**src/rtl/angstrom_pkg.sv**
```systemverilog
// angstrom_pkg: constants and types shared by the pc and the call stack.
//   ADDR_W       instruction address width, common to pc and call_stack
//   STACK_DEPTH  default number of return-address entries
//   req_e        classification of one cycle's CALL/RET request
//   decode_req   maps the raw request lines plus stack state onto req_e
package angstrom_pkg;

    localparam int ADDR_W      = 12;
    localparam int STACK_DEPTH = 8;

    typedef enum logic [2:0] {
        REQ_NONE,
        REQ_CALL,
        REQ_RET,
        REQ_OVERFLOW,
        REQ_UNDERFLOW,
        REQ_CONFLICT
    } req_e;

    // Full/empty are the values from the depth registered before this edge,
    // so a request every cycle is judged against the settled stack state.
    function automatic req_e decode_req(
        input logic call,
        input logic ret,
        input logic full,
        input logic empty
    );
        req_e r;
        r = REQ_NONE;
        if (call && ret) begin
            r = REQ_CONFLICT;
        end else if (call) begin
            r = full ? REQ_OVERFLOW : REQ_CALL;
        end else if (ret) begin
            r = empty ? REQ_UNDERFLOW : REQ_RET;
        end
        return r;
    endfunction

endpackage

```
**src/rtl/call_stack_lifo_mem.sv**
```systemverilog
// lifo_mem: DEPTH x WIDTH register array backing the return-address stack.
//   clk_i    clock, writes on the rising edge
//   we_i     write enable
//   waddr_i  write index
//   wdata_i  write data
//   raddr_i  read index
//   rdata_o  read data, combinational from raddr_i
// Contents are not reset; a slot is only read after it has been written.
module lifo_mem #(
    parameter int DEPTH = 8,
    parameter int WIDTH = 12
) (
    input  logic                     clk_i,
    input  logic                     we_i,
    input  logic [$clog2(DEPTH)-1:0] waddr_i,
    input  logic [WIDTH-1:0]         wdata_i,
    input  logic [$clog2(DEPTH)-1:0] raddr_i,
    output logic [WIDTH-1:0]         rdata_o
);

    logic [WIDTH-1:0] mem [DEPTH];

    always_ff @(posedge clk_i) begin
        if (we_i) begin
            mem[waddr_i] <= wdata_i;
        end
    end

    assign rdata_o = mem[raddr_i];

endmodule

```
**src/rtl/call_stack.sv**
```systemverilog
// call_stack: return-address stack feeding the pc's jump inputs.
//   clk_i, rst_i         clock; asynchronous active-high reset
//   call_i, ret_i        CALL / RET request for this cycle
//   pc_i                 current instruction address
//   call_addr_i          CALL target
//   jmp_en_o, jmp_addr_o registered one-cycle jump strobe and target
//   depth_o, full_o, empty_o   stack occupancy (combinational from depth)
//   overflow_o, underflow_o, conflict_o   sticky error flags
// CALL pushes pc_i+1 and jumps to call_addr_i; RET pops and jumps to the
// popped address. Rejected requests produce no strobe and set a flag.
module call_stack #(
    parameter int ADDR_W = angstrom_pkg::ADDR_W,
    parameter int DEPTH  = angstrom_pkg::STACK_DEPTH
) (
    input  logic                       clk_i,
    input  logic                       rst_i,
    input  logic                       call_i,
    input  logic                       ret_i,
    input  logic [ADDR_W-1:0]          pc_i,
    input  logic [ADDR_W-1:0]          call_addr_i,
    output logic                       jmp_en_o,
    output logic [ADDR_W-1:0]          jmp_addr_o,
    output logic [$clog2(DEPTH+1)-1:0] depth_o,
    output logic                       full_o,
    output logic                       empty_o,
    output logic                       overflow_o,
    output logic                       underflow_o,
    output logic                       conflict_o
);

    import angstrom_pkg::*;

    localparam int DW = $clog2(DEPTH + 1);
    localparam int IW = $clog2(DEPTH);

    logic [DW-1:0]     depth_q, depth_d;
    logic              jmp_en_q, jmp_en_d;
    logic [ADDR_W-1:0] jmp_addr_q, jmp_addr_d;
    logic              overflow_q, overflow_d;
    logic              underflow_q, underflow_d;
    logic              conflict_q, conflict_d;

    req_e              req;
    logic              mem_we;
    logic [IW-1:0]     waddr;
    logic [IW-1:0]     raddr;
    logic [ADDR_W-1:0] push_data;
    logic [ADDR_W-1:0] top_data;

    assign full_o  = (depth_q == DW'(DEPTH));
    assign empty_o = (depth_q == '0);
    assign depth_o = depth_q;

    assign req = decode_req(call_i, ret_i, full_o, empty_o);

    // A push only happens when not full, so depth fits in the index width;
    // the pop index wraps when empty but is then never used.
    assign waddr     = depth_q[IW-1:0];
    assign raddr     = depth_q[IW-1:0] - IW'(1);
    assign push_data = pc_i + ADDR_W'(1);
    assign mem_we    = (req == REQ_CALL);

    lifo_mem #(
        .DEPTH (DEPTH),
        .WIDTH (ADDR_W)
    ) u_mem (
        .clk_i   (clk_i),
        .we_i    (mem_we),
        .waddr_i (waddr),
        .wdata_i (push_data),
        .raddr_i (raddr),
        .rdata_o (top_data)
    );

    always_comb begin
        depth_d     = depth_q;
        jmp_en_d    = 1'b0;
        jmp_addr_d  = jmp_addr_q;
        overflow_d  = overflow_q;
        underflow_d = underflow_q;
        conflict_d  = conflict_q;
        case (req)
            REQ_CALL: begin
                depth_d    = depth_q + DW'(1);
                jmp_en_d   = 1'b1;
                jmp_addr_d = call_addr_i;
            end
            REQ_RET: begin
                depth_d    = depth_q - DW'(1);
                jmp_en_d   = 1'b1;
                jmp_addr_d = top_data;
            end
            REQ_OVERFLOW:  overflow_d  = 1'b1;
            REQ_UNDERFLOW: underflow_d = 1'b1;
            REQ_CONFLICT:  conflict_d  = 1'b1;
            default: ;
        endcase
    end

    always_ff @(posedge clk_i or posedge rst_i) begin
        if (rst_i) begin
            depth_q     <= '0;
            jmp_en_q    <= 1'b0;
            jmp_addr_q  <= '0;
            overflow_q  <= 1'b0;
            underflow_q <= 1'b0;
            conflict_q  <= 1'b0;
        end else begin
            depth_q     <= depth_d;
            jmp_en_q    <= jmp_en_d;
            jmp_addr_q  <= jmp_addr_d;
            overflow_q  <= overflow_d;
            underflow_q <= underflow_d;
            conflict_q  <= conflict_d;
        end
    end

    assign jmp_en_o    = jmp_en_q;
    assign jmp_addr_o  = jmp_addr_q;
    assign overflow_o  = overflow_q;
    assign underflow_o = underflow_q;
    assign conflict_o  = conflict_q;

endmodule

```
**config.mk**
```make
export PLATFORM = asap7
export DESIGN_NAME = call_stack
export DESIGN_NICKNAME = d
export VERILOG_FILES = /design/src/rtl/angstrom_pkg.sv /design/src/rtl/call_stack_lifo_mem.sv /design/src/rtl/call_stack.sv
export SDC_FILE = /design/constraint.sdc
export NUM_CORES = 1
export LEC_CHECK = 0
export ABC_AREA = 1
export BUFFER_PORTS_ARGS = -buffer_cell BUFx2_ASAP7_75t_R
export CAP_MARGIN = 10
export CORE_ASPECT_RATIO = 0.6
export CORE_MARGIN = 1
export CORE_UTILIZATION = 55
export CORNER = BC
export CTS_CLUSTER_SIZE = 20
export DETAILED_ROUTE_END_ITERATION = 6
export PLACE_DENSITY = 0.82
export SLEW_MARGIN = 10
export SYNTH_ARGS = -nofsm -noshare
export SYNTH_HDL_FRONTEND = slang
export SYNTH_SLANG_ARGS = --single-unit
```
**constraint.sdc**
```tcl
# times in ps, capacitances in fF
create_clock -name clk_i -period 220 [get_ports clk_i]
set_clock_uncertainty 15 [all_clocks]
set_input_delay 33 -clock clk_i [delete_from_list [all_inputs] [get_ports clk_i]]
set_output_delay 33 -clock clk_i [all_outputs]
set_load 10 [all_outputs]
```
* Yosys cells after proc, flatten, opt, wreduce, memory -nomap -nowiden
Memory sizes are Yosys's and may differ from the RTL's.
Index checks and enable logic that the tools add are counted.
** Word-level totals
- Bits in writable memories :: 96
- Memories kept :: 1
- Register bits after elaboration :: 20
- Input port bits :: 28
- Word-level logic and storage cells :: 31
- Output and inout port bits :: 22
** Memories
- u_mem.mem :: words 8, width 12, rd ports 1, clocked after memory_dff 0, wr ports 1, RTL line call_stack_lifo_mem.sv:21 : logic [WIDTH-1:0] mem [DEPTH];
** Operators by class
- Reductions and logical operators :: 4
- Mux-type cells :: 10
- $add $sub $neg :: 4
- Eq/ne operators :: 6
** Operator list (count)
- 12-bit one-hot mux with 2 select lines :: 1
- 12-bit by 1-bit adder with 12-bit output, second input constant :: 1
- 3-bit two-way mux :: 4
- 4-bit one-hot mux with 2 select lines :: 1
- 3-bit by 2-bit == test with 1-bit output, second input constant :: 2
- 3-bit == test, second input constant :: 2
- 4-bit by 1-bit adder with 4-bit output, second input constant :: 1
- 4-bit == test, second input constant :: 1
- 4-bit logical NOT :: 1
- 4-bit by 1-bit subtractor with 4-bit output, second input constant :: 1
- 3-bit by 1-bit == test with 1-bit output, second input constant :: 1
- 1-bit two-way mux :: 3
- 3-bit by 1-bit subtractor with 3-bit output, second input constant :: 1
- 2-bit two-way mux :: 1
- 2-bit nonzero test :: 1
- 2-bit OR reduction :: 1
- 1-bit logical AND :: 1

* Longest topological paths before layout
Gate-level depths: netlist of run 1.
- Depth in word-level cells :: 8
- Mapped depth :: 9
- Depth with buffers taken out :: 8

* Modules after synthesis
Synthesis of run 1 repeated with hierarchy kept, for this count alone.
** Unflattened totals
- Cells, all modules :: 760
- Area total of the unflattened synthesis :: 93.618 um^2
** Modules (own cells, without submodules)
- lifo_mem :: area each 72.565 um^2, cells an instance 593, times used 1
- call_stack :: area each 21.054 um^2, cells an instance 167, times used 1

* Worst setup path after synthesis of run 1
Ideal clock, no wire load.
- Path kind :: reg-to-reg
- Start :: reg depth_q[3] (netlist: depth_o[3])
- End :: mem u_mem.mem[3][7]
- Data required time :: 190.5 ps
- Clock period less this slack :: 235.4 ps
- Setup slack :: -15.4 ps
- Path buffers :: 3
- Stages on the path, launching flop included :: 9
- Arrival time :: 205.9 ps
- Path through :: DFFASRHQNx1 BUFx2 INVx1 AOI21x1 AND3x1 BUFx3 BUFx4f NAND2x1 OAI21x1
** Between the ends
- Longest elaborated chain between the ends :: 8
** Ends and longest elaborated chain
- start, declared :: RTL line call_stack.sv:36 : logic [DW-1:0] depth_q, depth_d;
- start signal, assigned :: RTL line call_stack.sv:109 : depth_q <= depth_d;
- 4-bit logical NOT :: RTL line call_stack.sv:51 : assign empty_o = (depth_q == '0);
- 3-bit two-way mux :: RTL line angstrom_pkg.sv:35 : r = empty ? REQ_UNDERFLOW : REQ_RET;
- 3-bit two-way mux :: RTL line angstrom_pkg.sv:34 : end else if (ret) begin
- 3-bit two-way mux (*) :: RTL line angstrom_pkg.sv:32 : end else if (call) begin
- 3-bit two-way mux (*) :: RTL line angstrom_pkg.sv:30 : if (call && ret) begin
- 3-bit by 1-bit == test with 1-bit output (*) :: RTL line call_stack.sv:61 : assign mem_we = (req == REQ_CALL);
- 1-bit two-way mux (*) :: RTL line call_stack_lifo_mem.sv:24 : if (we_i) begin
- 1-bit two-way mux (implied by the code) (*) :: RTL line call_stack_lifo_mem.sv:25 : mem[waddr_i] <= wdata_i;
- end, declared :: RTL line call_stack_lifo_mem.sv:21
Every way passes the cells marked *; elsewhere a longest branch is shown, timed or not.

* Worst setup path after layout of run 1
- Start :: reg depth_q[1] (netlist: depth_o[1])
- End :: out full_o
** Between the ends
- Longest elaborated chain between the ends :: 1
** Ends and longest elaborated chain
- 4-bit == test :: RTL line call_stack.sv:50 : assign full_o = (depth_q == DW'(DEPTH));
- end, declared :: RTL line call_stack.sv:24 : output logic full_o,
Every way passes these cells.

==> qor.txt, run 1 <==
WHS -> 1.35 ps
Seq cells post-synth -> 116
final cell area excluding filler cells -> 119 um^2
Synth warnings -> 1
Yosys top cell by area -> DFFHQNx1
Hold Vio Cnt, Final -> 0
CTS Buf Count -> 17
Worst slew margin -> 0.597
CTS tree -> built
post-synth top area share -> 0.307
drt total wl -> 2.21 mm
CP Data Arrival Time -> 200 ps
synthesized instance count -> 703
DR pass1 iterations -> 4
worst skew pair latency -> 62 ps
first-pass GRT wire length -> 3.02 mm
CP Launch Type -> register
Reg clk slew, reported paths -> 11 ps
antenna cells -> 0
Net count, final -> 919
final RePlAce weighted congestion -> 0.599
worst hold path cell count -> 4
setup TNS -> -606 ps
Tcrit/Tclk final -> 1.13
final setup fails -> 77
PortBufs -> 49
Wirelength per Cell -> 2.27 um
Final Util -> 0.739
RSZ-0062 raised after global routing -> yes
total grt overflow -> 0
largest net degree at the start of global routing -> 22
vias -> 6,795
sequential fraction of the synthesis area -> 0.390
fmax -> 4030 MHz
maxcap violations -> 0
Final min period -> 248 ps
Clock Sinks -> 116
DR iter-0 viols -> 126
PD cells -> 48,900 nW/um^2
most frequent cell after synthesis -> OAI21x1
failing checks -> negative setup slack
Leakage -> 0.0757 uW
Post-Syn Area -> 91.2 um^2
Worst Path Required -> 172 ps
die area -> 223 um^2
Unique masters post-synth -> 25
Clock Tree Root -> BUFx4
die height -> 12.0 um
H-tree depth -> 4
share of cells above drive strength 1 -> 0.334
worst-path fanout max -> 2
critical path class -> register to output pin
Worst setup EP type -> output pin
std cell rows -> 36
worst reg-to-reg path cell count -> 12
IO Pins -> 50
Max clock buf depth -> 2
Vias/cell -> 6.96
Initial Util -> 0.566
Max Transition Viols Final -> 0
Synth-to-Final Area Change -> 30.6%
Worst Hold Class -> input pin to register
status -> finished, violations left
vias in the first global route -> 5,900
placed instance area -> 98.9 um^2
DP Wirelength -> 1.39 mm
Die W -> 18.6 um
r2r setup slk -> -19 ps
final setup margin -> -27.9 ps
core area -> 161 um^2
gr usage total -> 0.107
asr flop ratio synth -> 0.172
post-route ant nets -> 0
synth cell count leaders -> 117 x OAI21x1, 100 x NAND2x1, 96 x DFFHQNx1, 92 x INVx1, 75 x NOR2x1
dominant synthesized flop cell -> DFFHQNx1
worst vdd ir -> 26,900 uV
Area contributors post-synth -> DFFHQNx1 31%, OAI21x1 15%, NAND2x1 9.6%, DFFASRHQNx1 8.3%, AOI21x1 8.1%
Slew @ Worst Pin -> 129 ps
Post-Syn Area per Cell -> 0.130 um^2
DRC -> 0
[per-stage QoR]
stage               instances  power, uW  setup slack [ps]
finish                    976       5820             -27.9
global route              976       5970             -34.1
CTS                       938       5470             -24.1
detailed placement        844       4350             -6.85
global placement          844       4300             -2.93
floorplan                 722       3950             -2.61
[path summary, 6_finish.rpt]
path / startpoint / endpoint
max in group asynchronous: rst_i / jmp_addr_o[1]$_DFFE_PP0P_
setup / recovery: depth_o[1]$_DFFE_PP0P_ / full_o
hold reg to reg: u_mem.mem[6][3]$_DFFE_PP_ / u_mem.mem[6][3]$_DFFE_PP_
min in group asynchronous: rst_i / conflict_o$_DFFE_PP0P_
hold / removal: pc_i[3] / u_mem.mem[4][3]$_DFFE_PP_
setup reg to reg: depth_o[0]$_DFFE_PP0P_ / jmp_addr_o[7]$_DFFE_PP0P_
[worst max-delay path, stage by stage (launching register included)]
cell and delay [ps]:
DFFASRHQNx1 52, BUFx6f 19, AND2x4 14, NAND2x2 9
BUFx6f 15, NOR2x2 8, BUFx6f 17
[state kept, by name, indices dropped and copies added (netlist names)]
| signal | count |
|---|---|
| u_mem.mem | 96 |
| jmp_addr_o | 12 |
| overflow_o | 1 |
| depth_o | 4 |
| conflict_o | 1 |
| underflow_o | 1 |
| jmp_en_o | 1 |
[logic make-up (layout without fill, tap and decap cells)]
| kind of cell | after synthesis | in the layout | share of synthesized area |
|---|---|---|---|
| xor+xnor | 12 | 12 | 0.0211 |
| compound gates | 224 | 224 | 0.287 |
| other cells | 1 | 20 | 0.000480 |
| simple gates | 219 | 219 | 0.222 |
| buf+inv | 131 | 313 | 0.0801 |
| flops | 116 | 116 | 0.390 |
[timing repair]
item,in CTS,in global routing
cloned,1,13
resized for setup,48,105
setup endpoints to repair,25,95
setup buffers,17,28
hold endpoints to repair,39,0
pin swaps,6,45
hold buffers,45,0
[layout by cell type, fill, tap and decap left out, types with 3 or more instances in the layout]
cell type	instances
INVx2	4
BUFx10	16
AO21x1	20
AOI22x1	18
NAND3x1	7
DFFHQNx1	96
NAND2x1	85
INVx3	3
OAI21x1	117
AOI21x1	63
BUFx4f	8
NOR2x2	11
BUFx3	38
AND2x2	20
XOR2x2	12
BUFx2	95
DFFASRHQNx1	20
NAND2x2	21
NOR2x1	65
INVx1	86
AND3x4	6
TIEHIx1	20
OAI22x1	4
BUFx6f	37
BUFx12f	19
[where the power goes]
| part | leakage (uW) | total, uW | internal (uW) | switching [uW] |
|---|---|---|---|---|
| sequential | 0.0170 | 1860 | 1530 | 329 |
| combinational | 0.0543 | 3050 | 1280 | 1780 |
| clock | 0.00441 | 904 | 578 | 326 |
[layout make-up]
type / instances / area, um^2
repair buffers: 187 / 20.7
clock buffers: 30 / 4.81
flip-flops and latches: 116 / 35.6
inverters: 94 / 4.37
multi-input cells: 455 / 50.5
well taps: 72 / 2.10
fillers: 678 / 42.0
tie cells: 20 / 0.875
clock inverters: 2 / 0.146
[layer usage]
layer	global-route usage	vias up	wire length, um
M3	0.185	488	1040
M7	0	-	0
M5	0.0202	0	30
M6	0	0	0
M1	-	2605	-
M2	0.280	3668	833
M4	0.0437	34	309
Power figures use the tool's default switching activity.
==> inputs of run 2 (changes only) <==
Settings changed: SYNTH_HIERARCHICAL set to 1, SYNTH_MINIMUM_KEEP_SIZE set to 0.
==> qor.txt, run 2 <==
Clock Sinks -> 116
DRC -> 0
asr flop ratio synth -> 0.172
Worst slew margin -> 0.600
IO Pins -> 50
largest net degree at the start of global routing -> 31
DR iter-0 viols -> 160
switching power -> 2660 uW
internal power -> 3790 uW
total power -> 6460 uW
final RePlAce weighted congestion -> 0.554
r2r startpoint -> depth_o[0]$_DFFE_PP0P_
share of cells above drive strength 1 -> 0.471
most frequent cell after synthesis -> NAND2x1
Area contributors post-synth -> DFFHQNx1 30%, NAND2x1 11%, OAI21x1 9.6%, DFFASRHQNx1 8.1%, NOR2x1 6.3%
CTS tree -> built
vias -> 7,284
reg2reg end -> jmp_addr_o[10]$_DFFE_PP0P_
Clock Tree Root -> BUFx4
M2 Wirelength -> 871 um
post-synth top area share -> 0.299
M3 wire length -> 1.10 mm
Flop pwr share -> 0.260
largest register by flop count -> u_mem/mem
Largest register FFs -> 96
CP Data Arrival Time -> 271 ps
Logic pwr share -> 0.560
fmax -> 4170 MHz
Synth warnings -> 33
Vias/cell -> 7.06
Unique masters post-synth -> 31
worst skew pair latency -> 63 ps
Worst Path Required -> 251 ps
Slew @ Worst Pin -> 128 ps
highest-count cells in the layout ignoring fill and taps -> 99 x INVx1, 96 x DFFHQNx1, 93 x BUFx2
simple-gate portion of the synthesized area -> 0.264
Seq cells post-synth -> 116
PD cells -> 52,600 nW/um^2
drt total wl -> 2.36 mm
Placed Cells -> 935
hold path endpoint -> u_mem/mem[1][11]$_DFFE_PP_
Tcrit/Tclk final -> 1.09
Max Transition Viols Final -> 0
std cell rows -> 37
Layout Cells excl Fill -> 1,031
worst-path fanout max -> 30
Initial Util -> 0.558
post-route ant nets -> 0
M4 routed WL -> 350 um
WHS -> 1.69 ps
worst vdd ir -> 17,200 uV
Net count, final -> 972
dominant combinational cell family by area after synthesis -> simple AND/OR/NAND/NOR gates
DR pass1 iterations -> 4
critical path class -> register to register
dominant synthesized flop cell -> DFFHQNx1
status -> finished, violations left
final setup fails -> 113
Yosys top cell by area -> DFFHQNx1
PortBufs -> 49
vias in the first global route -> 6,684
die area -> 228 um^2
antenna cells -> 0
final cell area excluding filler cells -> 123 um^2
Wirelength per Cell -> 2.29 um
synth cell count leaders -> 117 x NAND2x1, 105 x INVx1, 96 x DFFHQNx1, 77 x OAI21x1, 67 x NOR2x1
first-pass GRT wire length -> 3.36 mm
Synth-to-Final Area Change -> 31.0%
worst reg-to-reg path cell count -> 10
H-tree depth -> 4
Adder-Cell Fraction of Synth Area -> 0
Die W -> 18.8 um
Clk pwr share -> 0.180
most common cell after layout, fill and taps aside -> INVx1
Leakage -> 0.0829 uW
core area -> 168 um^2
total grt overflow -> 0
failing checks -> negative setup slack
Post-Syn Area -> 93.6 um^2
Final min period -> 240 ps
DP Wirelength -> 1.46 mm
Final Util -> 0.731
sequential fraction of the synthesis area -> 0.380
sw frac -> 0.413
Reg clk slew, reported paths -> 12 ps
die height -> 12.1 um
CP Launch Type -> register
RSZ-0062 raised after global routing -> yes
CTS Buf Count -> 17
synthesized instance count -> 760
gr usage total -> 0.115
Worst Hold Class -> input pin to register
placed instance area -> 106 um^2
r2r setup slk -> -20 ps
xor/xnor share of the synthesized area -> 0.0257
Worst setup EP type -> register
maxcap violations -> 0
final setup margin -> -19.8 ps
Compound-Gate Fraction of Synth Area -> 0.235
Post-Syn Area per Cell -> 0.123 um^2
Hold Vio Cnt, Final -> 0
worst hold path cell count -> 4
Max clock buf depth -> 2
Worst Hold Launch -> pc_i[11]
run 2: per-layer routing:
| metal | track usage | up-vias | share of wire |
|---|---|---|---|
| M6 | 0 | 0 | 0 |
| M7 | 0 | - | 0 |
| M5 | 0.0204 | 0 | 0.015 |
| M2 | 0.281 | 3937 | 0.37 |
| M1 | - | 2712 | - |
| M4 | 0.0377 | 54 | 0.15 |
| M3 | 0.221 | 581 | 0.47 |
run 2: critical path, stage by stage (launching register included):
cell	delay, ps
DFFASRHQNx1	43
BUFx3	21
BUFx12f	16
BUFx12f	17
OR2x2	24
AOI21x1	9
OAI21x1	11
NAND2x1	12
AND2x2	16
AO21x1	11
AO21x2	14
run 2: how the worst max path moves through the flow:
| stage | cells after the start | endpoint | startpoint |
|---|---|---|---|
| 3_5_place_dp | 10 | jmp_addr_o[9]$_DFFE_PP0P_ | depth_o[1]$_DFFE_PP0P_ |
| 6_report | 10 | jmp_addr_o[10]$_DFFE_PP0P_ | depth_o[0]$_DFFE_PP0P_ |
| 3_3_place_gp | 10 | jmp_addr_o[9]$_DFFE_PP0P_ | depth_o[1]$_DFFE_PP0P_ |
| 4_1_cts | 11 | jmp_addr_o[3]$_DFFE_PP0P_ | depth_o[0]$_DFFE_PP0P_ |
| 2_1_floorplan | 11 | u_mem/mem[6][9]$_DFFE_PP_ | depth_o[0]$_DFFE_PP0P_ |
| 5_1_grt | 11 | jmp_addr_o[2]$_DFFE_PP0P_ | depth_o[0]$_DFFE_PP0P_ |
run 2: per-stage QoR:
stage,TNS (ps),worst slack (ps)
6_report,-1212,-19.8
4_1_cts,-175,-12.5
2_1_floorplan,-3231,-38.3
3_5_place_dp,-983,-24.7
5_1_grt,-1689,-23.5
3_3_place_gp,-827,-23.2
run 2: cell type report:
cell class | instances | area (um^2)
repair buffers | 184 | 18.3
tie cells | 20 | 0.875
flip-flops and latches | 116 | 35.6
well taps | 74 | 2.16
clock inverters | 10 | 1.09
clock buffers | 22 | 5.55
repair inverters | 1 | 0.0875
fillers | 620 | 45.1
inverters | 112 | 5.39
multi-input cells | 492 | 53.6
run 2: repair_timing:
action / in CTS / in global routing
cloned: 6 / 11
setup buffers: 6 / 4
pin swaps: 19 / 14
endpoints found under the hold margin: 54 / 0
endpoints found under the setup margin: 82 / 103
gates resized for setup: 47 / 68
hold buffers: 39 / 0
run 2: power by group through the flow:
stage          combinational [uW]  clock, uW  sequential [uW]
2_1_floorplan                2800          0             1660
3_3_place_gp                 3160          0             1660
3_5_place_dp                 3210          0             1670
4_1_cts                      3440       1160             1640
5_1_grt                      3730       1190             1690
6_report                     3610       1160             1680
run 2: logic make-up (layout without fill, tap and decap cells):
group,Yosys count,count (layout)
other,1,20
flip-flops,116,116
AND/OR/NAND/NOR,270,270
buffers and inverters,151,329
XOR/XNOR,15,15
AO/OA/AOI/OAI,207,207
==> inputs of run 3 (changes only) <==
Settings changed: CORE_UTILIZATION 55 to 43, PLACE_DENSITY 0.82 to 0.68.
==> qor.txt, run 3 (synthesis gave the netlist of run 2 again) <==
status -> finished, violations left
failing checks -> negative setup slack
final RePlAce weighted congestion -> 0.549
std cell rows -> 42
Largest register FFs -> 96
most used cell, CP -> AND2x2
critical-path cell list -> BUFx3 > BUFx6f > BUFx4f > AND2x2 > NOR2x1 > OAI21x1 > NAND2x1 > AND2x2 > AO21x1 > AO21x2
drt total wl -> 2.17 mm
Initial Util -> 0.434
Synth-to-Final Area Change -> 30.6%
final setup fails -> 89
critical path class -> register to register
Place WS -> -22.3 ps
Clk pwr share -> 0.148
PortBufs -> 49
DR pass1 iterations -> 4
PD cells -> 50,800 nW/um^2
die area -> 283 um^2
worst skew pair latency -> 63 ps
final cell area excluding filler cells -> 122 um^2
maxcap violations -> 0
DRC -> 0
Clock Sinks -> 116
Worst setup EP type -> register
Worst Hold Class -> input pin to register
vias in the first global route -> 6,011
antenna cells -> 0
RSZ-0062 raised after global routing -> yes
r2r startpoint -> depth_o[0]$_DFFE_PP0P_
vias -> 6,899
switching power -> 2550 uW
CP max stage delay -> 43 ps
final setup margin -> -21.8 ps
Critical path origin -> depth_o[0]$_DFFE_PP0P_
most common cell after layout, fill and taps aside -> INVx1
Slew @ Worst Pin -> 133 ps
core area -> 216 um^2
Clock Tree Root -> BUFx4
Logic pwr share -> 0.584
fmax -> 4140 MHz
CP Data Arrival Time -> 274 ps
largest net degree at the start of global routing -> 28
Worst slew margin -> 0.585
Worst Hold Launch -> ret_i
Final Util -> 0.567
worst-path fanout max -> 24
worst vdd ir -> 19,000 uV
Max Transition Viols Final -> 0
Vias/cell -> 6.57
gr usage total -> 0.0902
die height -> 13.4 um
Flop pwr share -> 0.268
internal power -> 3660 uW
total grt overflow -> 0
Tcrit/Tclk final -> 1.10
Hold Vio Cnt, Final -> 0
post-route ant nets -> 0
placed instance area -> 107 um^2
Reg clk slew, reported paths -> 11 ps
Max clock buf depth -> 2
DR iter-0 viols -> 69
CP Launch Type -> register
DP Wirelength -> 1.45 mm
Final min period -> 242 ps
Worst Path Required -> 252 ps
highest-count cells in the layout ignoring fill and taps -> 98 x INVx1, 96 x DFFHQNx1, 88 x BUFx2
Die W -> 21.0 um
first-pass GRT wire length -> 3.15 mm
H-tree depth -> 4
sw frac -> 0.411
Net count, final -> 982
IO Pins -> 50
CP max stage cell -> DFFASRHQNx1
CTS tree -> built
Wirelength per Cell -> 2.06 um
share of cells above drive strength 1 -> 0.477
Leakage -> 0.0822 uW
largest register by flop count -> u_mem/mem
CTS Buf Count -> 17
==> run 3: worst paths after layout <==
path / end / slack (ps) / cells after the start
max reg2reg: jmp_addr_o[7]$_DFFE_PP0P_ / -22 / 10
min in group asynchronous: jmp_addr_o[0]$_DFFE_PP0P_ / 10 / 4
min: overflow_o$_DFFE_PP0P_ / 0.8 / 5
max in group asynchronous: jmp_addr_o[10]$_DFFE_PP0P_ / 152 / 4
min reg2reg: u_mem/mem[7][0]$_DFFE_PP_ / 30 / 2
max: jmp_addr_o[7]$_DFFE_PP0P_ / -22 / 10
==> run 3: metrics by stage <==
stage	cells	power [uW]	TNS, ps	hold WS (ps)
floorplan	779	4460	-3231	20.3
global placement	955	4840	-994	29.1
detailed placement	955	4860	-1107	29.4
CTS	1036	6030	-271	0.122
global route	1050	6390	-1462	-0.360
finish	1050	6210	-703	0.752
==> run 3: final cells by class <==
type	count	area [um^2]
Multi-Input combinational cell	492	53.5
Clock buffer	24	4.42
Inverter	112	5.39
Sequential cell	116	35.6
Tap cell	84	2.45
Tie cell	20	0.875
Timing Repair Buffer	195	19.5
Fill cell	995	93.3
Clock inverter	7	0.539
==> run 3: what timing repair did <==
action                                 4_1_cts  5_1_grt
cloned                                       6        7
setup buffers                               12        7
setup endpoints to repair                   97      109
endpoints found under the hold margin       43        1
gates resized for setup                     57       75
hold buffers                                33        1
pin swaps                                   14       12
==> run 3: metal layers <==
metal  vias to the layer above  part of all wire  GRT usage  wire length [um]
M1                        2731                 -          -                 -
M5                           0             0.016     0.0150                34
M6                           0                 0          0                 0
M2                        3732              0.45      0.252               979
M7                           -                 0          0                 0
M4                          47              0.11     0.0266               243
M3                         389              0.42      0.150               909
==> run 3: power by group through the flow <==
stage / clock network (uW) / logic (uW) / registers [uW]
2_1_floorplan: 0 / 2800 / 1660
3_3_place_gp: 0 / 3180 / 1660
3_5_place_dp: 0 / 3200 / 1660
4_1_cts: 921 / 3480 / 1630
5_1_grt: 950 / 3760 / 1680
6_report: 918 / 3620 / 1660
==> run 3: worst max-delay path, delay by kind of cell (launching register included) <==
kind | cells | cell delay, ps
AOI/OAI and AO/OA | 3 | 33
buffers and inverters | 3 | 55
DFF | 1 | 43
and+or+nand+nor | 4 | 63
